==> config.mk <==
export PLATFORM = ihp-sg13g2
export DESIGN_NAME = instr_fetch_unit
export DESIGN_NICKNAME = d
export VERILOG_FILES = /design/src/rtl/instr_fetch_unit_pkg.sv /design/src/rtl/instr_fetch_unit_branch_cond.sv /design/src/rtl/instr_fetch_unit.sv
export SDC_FILE = /design/constraint.sdc
export NUM_CORES = 1
export LEC_CHECK = 0
export ABC_AREA = 1
export ABC_CLOCK_PERIOD_IN_PS = 900
export BUFFER_PORTS_ARGS = -buffer_cell sg13g2_buf_4
export CAP_MARGIN = 10
export CORE_ASPECT_RATIO = 0.6
export CORE_UTILIZATION = 40
export DETAILED_ROUTE_END_ITERATION = 8
export PLACE_DENSITY = 0.75
export RECOVER_POWER = 25
export SLEW_MARGIN = 30
export SYNTH_ARGS = -nofsm -noshare
export SYNTH_HDL_FRONTEND = slang
export SYNTH_SLANG_ARGS = --single-unit
==> constraint.sdc <==
create_clock -name clk -period 0.9 [get_ports clk]
set_clock_uncertainty 0.05 [all_clocks]
set_input_delay 0.09 -clock clk [delete_from_list [all_inputs] [get_ports clk]]
set_output_delay 0.09 -clock clk [all_outputs]
set_load 0.005 [all_outputs]
==> src/rtl/instr_fetch_unit_pkg.sv <==
// Shared ISA definitions for the fetch stage: opcode constants, the
// opcode-class decode used to size instructions, condition-code bit
// positions and the fetch FSM state encoding.
package instr_fetch_unit_pkg;

  // Load/store opcodes (2-byte: opcode + immediate/direct address)
  localparam logic [7:0] OP_LDA_IMM = 8'h86;
  localparam logic [7:0] OP_LDA_DIR = 8'h87;
  localparam logic [7:0] OP_LDB_IMM = 8'h88;
  localparam logic [7:0] OP_LDB_DIR = 8'h89;
  localparam logic [7:0] OP_STA_DIR = 8'h96;
  localparam logic [7:0] OP_STB_DIR = 8'h97;

  // ALU opcodes (1-byte) occupy a contiguous range
  localparam logic [7:0] OP_ALU_FIRST = 8'h42;
  localparam logic [7:0] OP_ALU_LAST  = 8'h4C;

  // Branch opcodes (2-byte: opcode + target). Low nibble selects condition.
  localparam logic [7:0] OP_BRA = 8'h20;
  localparam logic [7:0] OP_BMI = 8'h21;
  localparam logic [7:0] OP_BPL = 8'h22;
  localparam logic [7:0] OP_BEQ = 8'h23;
  localparam logic [7:0] OP_BNE = 8'h24;
  localparam logic [7:0] OP_BVS = 8'h25;
  localparam logic [7:0] OP_BVC = 8'h26;
  localparam logic [7:0] OP_BCS = 8'h27;
  localparam logic [7:0] OP_BCC = 8'h28;

  // ccr = {N,Z,V,C}
  localparam int CCR_N = 3;
  localparam int CCR_Z = 2;
  localparam int CCR_V = 1;
  localparam int CCR_C = 0;

  typedef enum logic [1:0] {
    CLS_ALU,      // 1-byte
    CLS_MEM,      // 2-byte, issued
    CLS_BRANCH,   // 2-byte, resolved locally
    CLS_ILLEGAL   // treated as 1-byte, flagged
  } op_class_t;

  typedef enum logic [2:0] {
    FETCH_OP,
    LATCH_OP,
    FETCH_OPR,
    LATCH_OPR,
    BRANCH,
    ISSUE
  } fetch_state_t;

  function automatic op_class_t op_class(input logic [7:0] op);
    op_class_t cls;
    cls = CLS_ILLEGAL;
    if (op >= OP_BRA && op <= OP_BCC)
      cls = CLS_BRANCH;
    else if (op >= OP_ALU_FIRST && op <= OP_ALU_LAST)
      cls = CLS_ALU;
    else if (op == OP_LDA_IMM || op == OP_LDA_DIR || op == OP_LDB_IMM ||
             op == OP_LDB_DIR || op == OP_STA_DIR || op == OP_STB_DIR)
      cls = CLS_MEM;
    return cls;
  endfunction

endpackage

==> src/rtl/instr_fetch_unit_branch_cond.sv <==
// Branch condition evaluator: combinational map from the low nibble of a
// branch opcode and the execute-stage condition codes to a taken flag.
// Ports:
//   cond   in  4  opcode[3:0] of a branch (0=BRA .. 8=BCC)
//   ccr    in  4  {N,Z,V,C}
//   taken  out 1  branch taken
module instr_fetch_unit_branch_cond
  import instr_fetch_unit_pkg::*;
(
  input  logic [3:0] cond,
  input  logic [3:0] ccr,
  output logic       taken
);

  always_comb begin
    taken = 1'b0;
    case (cond)
      4'h0: taken = 1'b1;          // BRA
      4'h1: taken =  ccr[CCR_N];   // BMI
      4'h2: taken = ~ccr[CCR_N];   // BPL
      4'h3: taken =  ccr[CCR_Z];   // BEQ
      4'h4: taken = ~ccr[CCR_Z];   // BNE
      4'h5: taken =  ccr[CCR_V];   // BVS
      4'h6: taken = ~ccr[CCR_V];   // BVC
      4'h7: taken =  ccr[CCR_C];   // BCS
      4'h8: taken = ~ccr[CCR_C];   // BCC
      default: taken = 1'b0;
    endcase
  end

endmodule

==> src/rtl/instr_fetch_unit.sv <==
// Instruction fetch/sequencer stage behind the synchronous program ROM.
// Owns the PC, absorbs the ROM's one-cycle read latency, assembles 1- and
// 2-byte instructions, resolves branches locally and issues everything else
// to the execute stage over valid/ready.
// Ports:
//   clk, reset      clock (shared with ROM), async active-high reset
//   rom_address     out 8  copy of pc
//   rom_data        in  8  ROM word for the address presented last cycle
//   ccr, ex_idle    in     execute-stage flags; ccr final when ex_idle=1
//   ins_valid/ready        issue handshake
//   opcode, operand, ins_pc  out  issued instruction (operand 0 for 1-byte)
//   illegal_op      out 1  one-cycle pulse when an undefined opcode is latched
module instr_fetch_unit
  import instr_fetch_unit_pkg::*;
#(
  parameter int         ROM_DEPTH = 128,
  parameter logic [7:0] RESET_PC  = 8'h00
) (
  input  logic       clk,
  input  logic       reset,
  output logic [7:0] rom_address,
  input  logic [7:0] rom_data,
  input  logic [3:0] ccr,
  input  logic       ex_idle,
  output logic       ins_valid,
  input  logic       ins_ready,
  output logic [7:0] opcode,
  output logic [7:0] operand,
  output logic [7:0] ins_pc,
  output logic       illegal_op
);

  // ROM_DEPTH is a power of two, so masking implements the modulo wrap and
  // keeps the unused high address bits at zero.
  localparam logic [7:0] PC_MASK = 8'(ROM_DEPTH - 1);

  fetch_state_t state;
  logic [7:0]   pc;
  logic [7:0]   pc_inc;
  op_class_t    rom_cls;
  logic         ir_is_branch;
  logic         taken;

  assign rom_address  = pc;
  assign pc_inc       = (pc + 8'd1) & PC_MASK;
  assign rom_cls      = op_class(rom_data);
  // opcode doubles as the IR; its class decides what follows the operand
  assign ir_is_branch = (op_class(opcode) == CLS_BRANCH);

  instr_fetch_unit_branch_cond u_branch_cond (
    .cond  (opcode[3:0]),
    .ccr   (ccr),
    .taken (taken)
  );

  always_ff @(posedge clk or posedge reset) begin
    if (reset) begin
      state      <= FETCH_OP;
      pc         <= RESET_PC & PC_MASK;
      ins_valid  <= 1'b0;
      opcode     <= 8'h00;
      operand    <= 8'h00;
      ins_pc     <= 8'h00;
      illegal_op <= 1'b0;
    end else begin
      illegal_op <= 1'b0;
      case (state)
        // ROM registers the word at pc during this cycle
        FETCH_OP: state <= LATCH_OP;

        LATCH_OP: begin
          opcode <= rom_data;
          ins_pc <= pc;
          pc     <= pc_inc;
          if (rom_cls == CLS_MEM || rom_cls == CLS_BRANCH) begin
            state <= FETCH_OPR;
          end else begin
            operand    <= 8'h00;
            ins_valid  <= 1'b1;
            illegal_op <= (rom_cls == CLS_ILLEGAL);
            state      <= ISSUE;
          end
        end

        FETCH_OPR: state <= LATCH_OPR;

        LATCH_OPR: begin
          operand <= rom_data;
          pc      <= pc_inc;
          if (ir_is_branch) begin
            state <= BRANCH;
          end else begin
            ins_valid <= 1'b1;
            state     <= ISSUE;
          end
        end

        // ccr is only trusted once the execute stage has drained
        BRANCH: begin
          if (ex_idle) begin
            if (taken) pc <= operand & PC_MASK;
            state <= FETCH_OP;
          end
        end

        // outputs are frozen here until the transfer
        ISSUE: begin
          if (ins_ready) begin
            ins_valid <= 1'b0;
            state     <= FETCH_OP;
          end
        end

        default: state <= FETCH_OP;
      endcase
    end
  end

endmodule

==> key figures, run 1 <==
Status
  • Outcome: finished with violations
  • Failing checks: setup timing

GRT
  • Gr usage total: 7.270%
  • Initial antenna violation count: 0
  • Remaining global-route overflow: 0
  • Global-route wire length before repair: 12970 um
  • Largest net degree at the start of global routing: 9
  • Vias in the first global route: 2088

Timing
  • Final Hold Vio Count: 0
  • Worst slew pin tran: 254.3 ps
  • Max-fanout violation count: 0
  • Max_slew headroom: 89.86%
  • Crit share post-route: 117.2%
  • Fin Setup TNS: -2764 ps
  • RSZ-0062 raised after global routing: true
  • Final setup viols: 33
  • Post-layout min period: ~1100 ps
  • Final Max Tran Viols: 0
  • Peak Freq: 948.3 MHz
  • Final setup margin: -154.5 ps

Setup path
  • Crit path depth: 9
  • Crit path kind: reg2reg
  • Setup crit start kind: register
  • Max Fanout on Critical Path: 4
  • Reg2Reg Depth: 9
  • Crit path arrival time: 1110 ps
  • CP max-delay cell: dfrbpq_2
  • CP Data Required Time: about 950 ps
  • Buf+Inv Stages, Crit Path: 1
  • Nature of the critical path endpoint: register
  • Crit path max-delay family: simple AND/OR/NAND/NOR gates
  • Worst path max stage delay: 190 ps
  • Critical path, cell by cell: nand3_1 -> nor2_2 -> buf_2 -> nand2_2 -> nand2_2 -> nand3_1 -> o21ai_1 -> nand2_1 -> nand2_1

CTS
  • Clk sink count: 35
  • CTS tree: built
  • Clk root buf: buf_4
  • CTS Buffer Depth: 2
  • Clock Latency Late Sink: 220 ps
  • Clock slew at reported path FFs: 40 ps
  • H-tree levels: 3
  • Cts bufs inserted: 9

Layout
  • Fin util: 65.11%
  • ANT cells: 0
  • Final net count: 388
  • Filler cell count: 427
  • Layout cell share with drive strength beyond 1: about two fifths
  • Area Growth Syn to Fin: 57.35%

Pwr
  • Seq pwr share: 44.9%
  • P_int: about 0.0053 W
  • Comb pwr share: 44.6%
  • Clock power frac: 10.4%
  • Sw Ratio: between 20% and 30%
  • Lkg Pwr: between 200 and 250 nW
  • Max VDD drop: ~20 mV
  • Pwr/cell area: ~1500 mW/mm^2
  • Switch Pwr: about 0.0022 W

Synth
  • Dominant synthesized flop cell: dfrbpq_1
  • Synth Area per Inst: 14.03 um^2
  • Yosys warns: 1
  • Synth unique cells: 23
  • Synth Register Bits: 35
  • Top-count cell post-synth: nand2_1
  • Cells after synthesis: 234
  • Largest area contributor in the netlist: dfrbpq_1
  • Top cells by area, synth: dfrbpq_1 (52%), nand2_1 (16%), nand3_1 (6.4%), inv_1 (4.6%), o21ai_1 (4.1%)
  • Synth top area share: 52.21%
  • Commonest cells post-synth: nand2_1 (73), dfrbpq_1 (35), inv_1 (28), nand3_1 (23), nor2_1 (18)
  • Cell Area, Synth: roughly 0.0033 mm^2
  • Seq/Total Area, Yosys: around 52%

Floorplanning
  • Std-Cell Rows: 18
  • Io pins: 50
  • Die Wd: 152.0 um
  • Tap cell count: 0
  • Core ar.: 0.007936 mm^2
  • Die ar.: 0.01599 mm^2
  • Initial cell density of the core: 41.38%
  • DIE HEIGHT: around 110 um

Min path
  • Hold Path Class: in2reg
  • Worst hold stages: 3

Detailed routing
  • Post-DRT Antenna Nets: 0
  • Metal3 WL: around 3800 um
  • Highest metal used: Metal5
  • Initial DRC count: 118
  • DRT Pass-1 Iters: 4
  • Drt drc: 0
  • Routed wl Metal4: 210 um
  • Avg WL per Cell: about 22 um
  • Vias per cell: 5.074
  • Wl on Metal2: 4210 um
  • Detailed-route wire length: approximately 8200 um
  • Via count: 1913

Place
  • Input/output buffers: 47
  • Detailed Place HPWL: about 6300 um
  • Global placement routability congestion: 0.4925

Flow run
  • Max_cap viols: 0
[routing by layer]
metal / GRT usage (%) / vias up
Metal3: 12.32 / 39
Metal1: - / 1056
Metal5: 0 / -
Metal4: 0.1797 / 2
Metal2: 17.31 / 816
[final cells by class]
cell class / count / area (um^2) / area share (%)
clock inverters: 5 / 27.22 / 0.5267
repair buffers: 133 / 1542 / 29.85
flip-flops and latches: 35 / 1731 / 33.50
multi-input cells: 159 / 1513 / 29.28
clock buffers: 11 / 145.2 / 2.809
inverters: 32 / 194.1 / 3.757
tie cells: 2 / 14.52 / 0.2809
[registers in the layout, summed over array words and instances (netlist names)]
| name | cells |
|---|---|
| state | 3 |
| operand | 8 |
| opcode | 8 |
| rom_address | 7 |
| ins_valid | 1 |
| ins_pc | 7 |
| illegal_op | 1 |
[power by group through the flow]
stage | clock (W) | sequential, W | combinational [W]
floorplan | 0 | 0.00331 | 0.00105
global placement | 0 | 0.00334 | 0.00253
detailed placement | 0 | 0.00334 | 0.00263
CTS | 0.000796 | 0.00335 | 0.00310
global route | 0.000865 | 0.00345 | 0.00368
finish | 0.000784 | 0.00339 | 0.00336
[kinds of logic after synthesis]
logic type | count (synthesis) | share of synthesized area, %
other cells | 1 | 0.2210
mux | 1 | 0.5525
buf+inv | 39 | 7.293
simple gates | 127 | 30.55
flops | 35 | 52.21
compound gates | 31 | 9.171
[path summary, 6_finish.rpt]
check	end	slack, ps	from
max in group asynchronous	ins_pc[2]	150	reset
min	opcode[6]	40	rom_data[6]
min in group asynchronous	rom_address[4]	370	reset
max	rom_address[5]	-150	rom_address[0]
max reg2reg	rom_address[5]	-150	rom_address[0]
min reg2reg	ins_valid	250	ins_valid
[worst register-to-register path: stages, from the launching register on]
cell	delay (ps)
dfrbpq_2	190
nand3_1	130
nor2_2	140
buf_2	110
nand2_2	50
nand2_2	30
nand3_1	70
o21ai_1	60
nand2_1	70
nand2_1	40
[stage by stage]
step	std cells	power, W	setup WS [ps]	area, um^2	hold slack, ps
after global placement	349	0.005864	-136.0	4551	219.5
after global routing	377	0.007992	-262.6	5167	24.66
after floorplan	235	0.004368	-34.75	3317	139.4
final	377	0.007534	-154.5	5167	35.11
after CTS	373	0.007247	-130.8	5004	28.03
after detailed placement	349	0.005975	-143.0	4551	223.8
[cell usage in the layout, fill, tap and decap left out]
master	Yosys	final
nand3_1	23	23
inv_2	3	5
dfrbpq_1	35	26
dfrbpq_2	0	9
buf_2	2	9
dlygate4sd2_1	0	1
buf_8	0	11
o21ai_1	15	15
a21oi_2	2	7
tielo	1	2
dlygate4sd3_1	0	2
nor4_2	0	1
nand4_1	4	4
nand2_2	2	35
and2_1	1	1
nand2_1	73	40
inv_4	1	2
nand2b_1	1	1
a221oi_1	1	1
nor2_1	18	9
inv_1	28	30
buf_4	0	58
a21oi_1	12	7
nor2_2	2	11
a21o_1	1	1
buf_1	5	63
mux2_1	1	1
nor3_1	2	2
[timing repair]
| item | CTS | global route |
|---|---|---|
| hold buffers | 2 | 0 |
| gates resized for setup | 36 | 42 |
| endpoints found under the setup margin | 35 | 35 |
| setup buffers | 6 | 6 |
| hold endpoints to repair | 3 | 0 |
| pin swaps | 9 | 7 |
Power figures use the tool's default switching activity.
==> run 2: changes to the inputs <==
==> constraint.sdc (replaced) <==
create_clock -name clk -period 0.9 [get_ports clk]
set_clock_uncertainty 0.05 [all_clocks]
set_input_delay 0.27 -clock clk [delete_from_list [all_inputs] [get_ports clk]]
set_output_delay 0.27 -clock clk [all_outputs]
set_load 0.005 [all_outputs]
==> run 2 against run 1 <==
Effect of this change: the run still ends with setup timing unresolved; worst setup slack worse by 34 ps; utilization up 6.2 points; global-route usage is 0.30 points higher; via count rose by 7.0%; sequential power up 1%; sequential cell count unchanged; critical path depth increased by 1; register-to-register slack got worse by 30 ps; sequential share of layout area is 2.6 points lower; cell count up 4.8%; cell area is 9.4% higher; critical path type unchanged; highest routed layer is now Metal4.
==> key figures, run 2 (synthesis results as in run 1) <==
Layout
  • Layout cell share with drive strength beyond 1: 43.80% (+4.5 points)
  • Filler cell count: 362 (-15%)
  • ANT cells: 0 (unchanged)
  • Area Growth Syn to Fin: 72.21%
  • Multi-input gate area: 0.001546 mm^2 (+2.2%)
  • Sequential cell area: 0.001747 mm^2 (+0.94%)
  • Regs by FF count: opcode (8), operand (8)
  • Final net count: 408 (+5.2%)
  • Fin area: 0.005655 mm^2 (+9.4%)
  • Commonest non-fill, non-tap cells in the layout: buf_1 (76), nand2_1 (43), buf_4 (43)
  • Commonest non-fill, non-tap cell in the layout: buf_1

Pwr
  • Max VDD drop: 18.89 mV (-6.5%)
  • Lkg Pwr: 200.3 nW (-4.8%)
  • Total power: 0.008247 W (+9.5%)
  • Pwr/cell area: 1458 mW/mm^2 (about the same)

Detailed routing
  • Initial DRC count: 131 (+11%)
  • Avg WL per Cell: 22.47 um (+3.2%)
  • Vias per cell: 5.182 (+2.1%)
  • Routed wl Metal4: 314 um (+50%)
  • Detailed-route wire length: 8875 um (+8.2%)
  • Metal3 WL: 3999 um (+5.9%)
  • DRT Pass-1 Iters: 4 (unchanged)
  • Drt drc: 0 (unchanged)
  • Via count: 2047 (+7.0%)
  • Wl on Metal2: 4561 um (+8.3%)
  • Post-DRT Antenna Nets: 0 (unchanged)

CTS
  • Cts bufs inserted: 9 (unchanged)
  • Clk sink count: 35 (unchanged)
  • CTS tree: built
  • CTS Buffer Depth: 2 (unchanged)
  • Clock Latency Late Sink: 230 ps (about the same)
  • Hold buffer count at CTS: 0 (-2)
  • Clock slew at reported path FFs: 40 ps (about the same)
  • H-tree levels: 3 (unchanged)
  • Clk root buf: buf_4

Floorplanning
  • Die Wd: 152.0 um (unchanged)
  • Initial cell density of the core: 41.38% (unchanged)
  • Std-Cell Rows: 18 (unchanged)
  • DIE HEIGHT: 105.2 um (unchanged)
  • Core ar.: 0.007936 mm^2 (unchanged)
  • Io pins: 50 (unchanged)
  • Die ar.: 0.01599 mm^2 (unchanged)
  • Tap cell count: 0 (unchanged)

Min path
  • Worst hold stages: 4 (+1)
  • Hold Path Class: in2reg
  • Hold Crit Endpoint: operand[4]
  • Min-delay src: rom_data[4]

Timing
  • RSZ-0062 raised after global routing: true
  • Final Max Tran Viols: 0 (unchanged)
  • Worst slew pin tran: 235.7 ps (-18.62 ps)
  • Peak Freq: 918.7 MHz (-3.1%)
  • Max-fanout violation count: 0 (unchanged)
  • Max_slew headroom: 90.60% (+0.74 points)
  • Final setup viols: 42 (+27%)
  • Post-layout min period: 1088 ps (+33.93 ps)
  • Final Hold Vio Count: 0 (unchanged)
  • Fin Setup TNS: -3407 ps (-643.0 ps)
  • Crit share post-route: 120.9% (+3.8 points)
  • Final setup margin: -188.5 ps (-33.93 ps)

GRT
  • Global-route wire length before repair: 13420 um (+3.5%)
  • Initial antenna violation count: 0 (unchanged)
  • Gr usage total: 7.572% (+0.30 points)
  • Remaining global-route overflow: 0 (unchanged)
  • Largest net degree at the start of global routing: 9 (unchanged)
  • Vias in the first global route: 2092 (+0.19%)

Setup path
  • Nature of the critical path endpoint: register
  • Reg2Reg Depth: 10 (+1)
  • Crit path kind: reg2reg
  • Setup crit start kind: register
  • Crit path arrival time: 1140 ps (+30 ps)
  • CP max-delay cell: dfrbpq_2
  • Worst path max stage delay: 230 ps (+40 ps)
  • R2r endpoint: rom_address[4]
  • Reg2reg setup slack: -190 ps (-30 ps)
  • Top cell by count, worst path: nand2_1
  • CP Data Required Time: 960 ps (about the same)
  • Max Fanout on Critical Path: 7 (+3)
  • Critical path, cell by cell: nand2_1 -> nand2_1 -> nand3_1 -> nand3_1 -> nand2_1 -> nand2_2 -> nand2_2 -> nand2_2 -> nand2_1 -> nand2_1
  • FF-to-FF Start: opcode[1]

Place
  • Global placement routability congestion: 0.5112 (+3.8%)
  • Dpl ws: -314.0 ps (-170.9 ps)
  • Input/output buffers: 47 (unchanged)
  • Detailed Place HPWL: 6286 um (-0.57%)
  • Post-DP Area: 0.004619 mm^2 (+1.5%)

Status
  • Outcome: finished with violations
  • Failing checks: setup timing

Flow run
  • Max_cap viols: 0 (unchanged)
[run 2: final cells by class]
| cell class | count | share of cell area [%] |
|---|---|---|
| repair buffers | 153 | 35.10 |
| flip-flops and latches | 35 | 30.90 |
| inverters | 32 | 3.625 |
| tie cells | 2 | 0.2567 |
| clock buffers | 9 | 2.310 |
| clock inverters | 5 | 0.4812 |
| multi-input cells | 159 | 27.33 |
[run 2: how the worst max path moves through the flow]
stage                     depth (start not counted)            from              to  slack [ps]
after CTS                                         9  rom_address[2]  rom_address[4]        -130
final                                            10       opcode[1]  rom_address[4]        -190
after detailed placement                          9     rom_data[2]      operand[0]        -310
after global placement                            9     rom_data[2]      operand[3]        -260
after global routing                             10       opcode[1]  rom_address[4]        -290
after floorplan                                   7     rom_data[2]      operand[0]        -160
[run 2: report_power, final]
part | switching, W | total (W) | internal (W)
clock | 0.000377 | 0.000760 | 0.000383
sequential | 0.000361 | 0.00343 | 0.00306
combinational | 0.00167 | 0.00406 | 0.00239
total | 0.00241 | 0.00825 | 0.00584
[run 2: metal layers]
layer	track usage, %	part of all wire, %
Metal5	0	0
Metal4	0.3893	3.5
Metal3	12.39	45
Metal2	18.45	51
[run 2: what timing repair did]
item                                    CTS  global route
endpoints found under the setup margin   48            54
pin swaps                                15            17
gates resized for setup                  65            60
endpoints found under the hold margin     0             0
setup buffers                            17            18
[run 2: through the flow]
| stage | util [%] | std cells | hold WS (ps) |
|---|---|---|---|
| global placement | 58.21 | 353 | 232.4 |
| CTS | 66.00 | 383 | 207.3 |
| floorplan | - | 235 | 222.7 |
| finish | 71.26 | 395 | 224.3 |
| detailed placement | 58.21 | 353 | 236.2 |
| global route | 71.26 | 395 | 213.6 |
[run 2: critical path: cells and delay by family (launching register included)]
kind,cells,cell delay (ps)
flops,1,230
simple gates,10,670
==> run 3: changes to the inputs <==
--- a/config.mk
+++ b/config.mk
@@ -9,12 +9,15 @@
 export ABC_CLOCK_PERIOD_IN_PS = 900
 export BUFFER_PORTS_ARGS = -buffer_cell sg13g2_buf_4
 export CAP_MARGIN = 10
+export CELL_PAD_IN_SITES_DETAIL_PLACEMENT = 1
+export CELL_PAD_IN_SITES_GLOBAL_PLACEMENT = 1
 export CORE_ASPECT_RATIO = 0.6
-export CORE_UTILIZATION = 40
+export CORE_UTILIZATION = 37
 export DETAILED_ROUTE_END_ITERATION = 8
-export PLACE_DENSITY = 0.75
+export PLACE_DENSITY = 0.87
 export RECOVER_POWER = 25
 export SLEW_MARGIN = 30
 export SYNTH_ARGS = -nofsm -noshare
 export SYNTH_HDL_FRONTEND = slang
+export SYNTH_HIERARCHICAL = 1
 export SYNTH_SLANG_ARGS = --single-unit
==> run 3 against run 2 <==
Effect of this change: the run still ends with setup timing unresolved; sequential cell count unchanged; clock power up 12%; die area up 4.4%.
==> key figures, run 3 <==
Status
  • Outcome: finished with violations
  • Failing checks: setup timing

Floorplanning
  • Io pins: 50 (unchanged)
  • Die Wd: 155.5 um (+2.3%)
  • Die ar.: 0.01669 mm^2 (+4.4%)
  • Initial cell density of the core: 39.49% (-1.9 points)
  • Std-Cell Rows: 18 (unchanged)
  • Core ar.: 0.008165 mm^2 (+2.9%)
  • Tap cell count: 0 (unchanged)
  • DIE HEIGHT: 107.3 um (+2.0%)

Synth
  • Synth Area per Inst: 14.33 um^2 (+2.1%)
  • Yosys warns: 4 (+3)
  • Cell Area, Synth: 0.003224 mm^2 (-1.8%)
  • Largest area contributor in the netlist: dfrbpq_1
  • Synth unique cells: 23 (unchanged)
  • Synth top area share: 53.18% (+0.97 points)
  • Cells after synthesis: 225 (-3.8%)
  • Top cells by area, synth: dfrbpq_1 (53%), nand2_1 (16%), o21ai_1 (6.5%), inv_1 (4.6%), a21oi_1 (3.9%)
  • Commonest cells post-synth: nand2_1 (72), dfrbpq_1 (35), inv_1 (27), o21ai_1 (23), nor2_1 (16)
  • Synth Register Bits: 35 (unchanged)
  • Top-count cell post-synth: nand2_1
  • Dominant synthesized flop cell: dfrbpq_1
  • Seq/Total Area, Yosys: 53.18% (+0.97 points)

Setup path
  • Crit path from: opcode[0]
  • Max Fanout on Critical Path: 5 (-2)
  • Crit path kind: reg2reg
  • Reg2reg setup slack: -520 ps (-330 ps)
  • R2r endpoint: rom_address[0]
  • CP Data Required Time: 930 ps (-30 ps)
  • CP endpoint: rom_address[0]
  • Reg2Reg Depth: 12 (+2)
  • FF-to-FF Start: opcode[0]
  • Setup crit start kind: register
  • Nature of the critical path endpoint: register
  • Crit path arrival time: 1450 ps (+310 ps)

Timing
  • Final Hold Vio Count: 0 (unchanged)
  • Post-layout min period: 1416 ps (+327.7 ps)
  • Fin Setup TNS: -9305 ps (-5898 ps)
  • Peak Freq: 706.1 MHz (-23%)
  • RSZ-0062 raised after global routing: true
  • Final Max Tran Viols: 0 (unchanged)
  • Crit share post-route: 157.4% (+36 points)
  • Max-fanout violation count: 0 (unchanged)
  • Final setup viols: 40 (-4.8%)
  • Final setup margin: -516.2 ps (-327.7 ps)
  • WHS: 236.5 ps (+12.10 ps)
  • Worst slew pin tran: 272.7 ps (+36.98 ps)
  • Max_slew headroom: 89.12% (-1.5 points)

Layout
  • ANT cells: 0 (unchanged)
  • Area Growth Syn to Fin: 73.55%
  • Final cell count without fillers: 381 (-3.5%)
  • Fin util: 68.53% (-2.7 points)
  • Commonest non-fill, non-tap cells in the layout: buf_1 (65), buf_4 (49), nand2_2 (38)
  • Regs by FF count: opcode (8), operand (8)
  • Layout cell share with drive strength beyond 1: 45.67% (+1.9 points)
  • Final net count: 392 (-3.9%)
  • Commonest non-fill, non-tap cell in the layout: buf_1

GRT
  • Global-route wire length before repair: 16190 um (+21%)
  • Initial antenna violation count: 0 (unchanged)
  • Remaining global-route overflow: 0 (unchanged)
  • Largest net degree at the start of global routing: 9 (unchanged)
  • Gr usage total: 9.019% (+1.4 points)
  • Vias in the first global route: 2249 (+7.5%)

Pwr
  • Lkg Pwr: 169.8 nW (-15%)
  • Pwr/cell area: 1595 mW/mm^2 (+9.4%)
  • Max VDD drop: 20.91 mV (+11%)

CTS
  • Clock Latency Late Sink: 240 ps (about the same)
  • Clk sink count: 35 (unchanged)
  • Cts bufs inserted: 9 (unchanged)
  • CTS Buffer Depth: 2 (unchanged)
  • Clk root buf: buf_4
  • H-tree levels: 3 (unchanged)
  • Hold buffer count at CTS: 0 (unchanged)
  • Clock slew at reported path FFs: 50 ps (about the same)
  • CTS tree: built

Place
  • Detailed Place HPWL: 6943 um (+10%)
  • Global placement routability congestion: 0.5301 (+3.7%)
  • Input/output buffers: 47 (unchanged)
  • Dpl cells: 337 (-4.5%)

Detailed routing
  • Vias per cell: 6.055 (+17%)
  • Wl on Metal2: 6592 um (+45%)
  • Avg WL per Cell: 33.92 um (+51%)
  • DRT Pass-1 Iters: 4 (unchanged)
  • Post-DRT Antenna Nets: 0 (unchanged)
  • Via count: 2307 (+13%)
  • Drt drc: 0 (unchanged)
  • Routed wl Metal4: 966 um (+210%)
  • Initial DRC count: 175 (+34%)
  • Detailed-route wire length: 12920 um (+46%)
  • Metal3 WL: 5365 um (+34%)

Min path
  • Worst hold stages: 4 (unchanged)
  • Hold Path Class: in2reg

Flow run
  • Max_cap viols: 0 (unchanged)
==> run 3: changes by cell type in the layout (fill, tap and decap cells not counted), moves of 4 or more <==
| cell | previous run | this run |
|---|---|---|
| nand2_1 | 43 | 35 |
| buf_4 | 43 | 49 |
| nor2_2 | 18 | 7 |
| nor2_1 | 2 | 12 |
| o21ai_1 | 15 | 23 |
| buf_1 | 76 | 65 |
| buf_2 | 15 | 11 |
| buf_8 | 20 | 24 |
| nand3_1 | 23 | 10 |
| nand2_2 | 32 | 38 |
==> run 3: cell families after synthesis <==
logic type             share of synthesized area, %
buffers and inverters                         7.035
and+or+nand+nor                               26.62
DFF                                           53.18
other                                        0.2251
muxes                                         1.126
AOI/OAI and AO/OA                             11.81
==> run 3: how the worst min path moves through the flow <==
| stage | from | endpoint |
|---|---|---|
| after CTS | ex_idle | state[2] |
| after global placement | ins_pc[4] | ins_pc[4] |
| final | rom_data[4] | opcode[4] |
| after global routing | rom_data[7] | operand[7] |
| after detailed placement | ins_pc[1] | ins_pc[1] |
| after floorplan | ins_valid | ins_valid |
==> run 3: final cells by class <==
| class | instances | area [um^2] |
|---|---|---|
| Clock buffer | 11 | 145.2 |
| Clock inverter | 5 | 27.22 |
| Fill cell | 543 | 2569 |
| Inverter | 30 | 197.8 |
| Multi-Input combinational cell | 153 | 1468 |
| Sequential cell | 35 | 1753 |
| Tie cell | 2 | 14.52 |
| Timing Repair Buffer | 145 | 1990 |
==> run 3: metal layers <==
metal,share of wire [%],GRT usage [%],vias to the layer above
Metal5,0,0,-
Metal1,-,-,1050
Metal3,42,14.13,128
Metal4,7.5,0,0
Metal2,51,23.21,1129
==> run 3: worst max-delay path: stages (launching register included) <==
cell and delay, ps:
dfrbpq_2 250, inv_4 50, nor3_2 100, nor2_2 50
nor2_2 70, nand2_2 70, nand2_2 30, nand3_1 110
buf_1 110, inv_2 50, buf_1 90, nor2_1 70
o21ai_1 150
==> run 3: stage by stage <==
| step | total power (W) | cell area [um^2] | setup WS (ps) |
|---|---|---|---|
| 2_1_floorplan | 0.004344 | 3270 | -273.8 |
| 3_3_place_gp | 0.005777 | 4527 | -402.5 |
| 3_5_place_dp | 0.005920 | 4527 | -472.0 |
| 4_1_cts | 0.007748 | 5173 | -349.6 |
| 5_1_grt | 0.009349 | 5596 | -598.5 |
| 6_report | 0.008924 | 5596 | -516.2 |
==> run 3: timing repair <==
action,CTS,global route
hold endpoints to repair,0,0
pin swaps,13,14
gates resized for setup,68,61
endpoints found under the setup margin,48,59
setup buffers,13,18
==> run 3: power by group <==
part           switching, W  internal (W)
sequential         0.000382       0.00301
clock              0.000443      0.000409
combinational       0.00206       0.00262
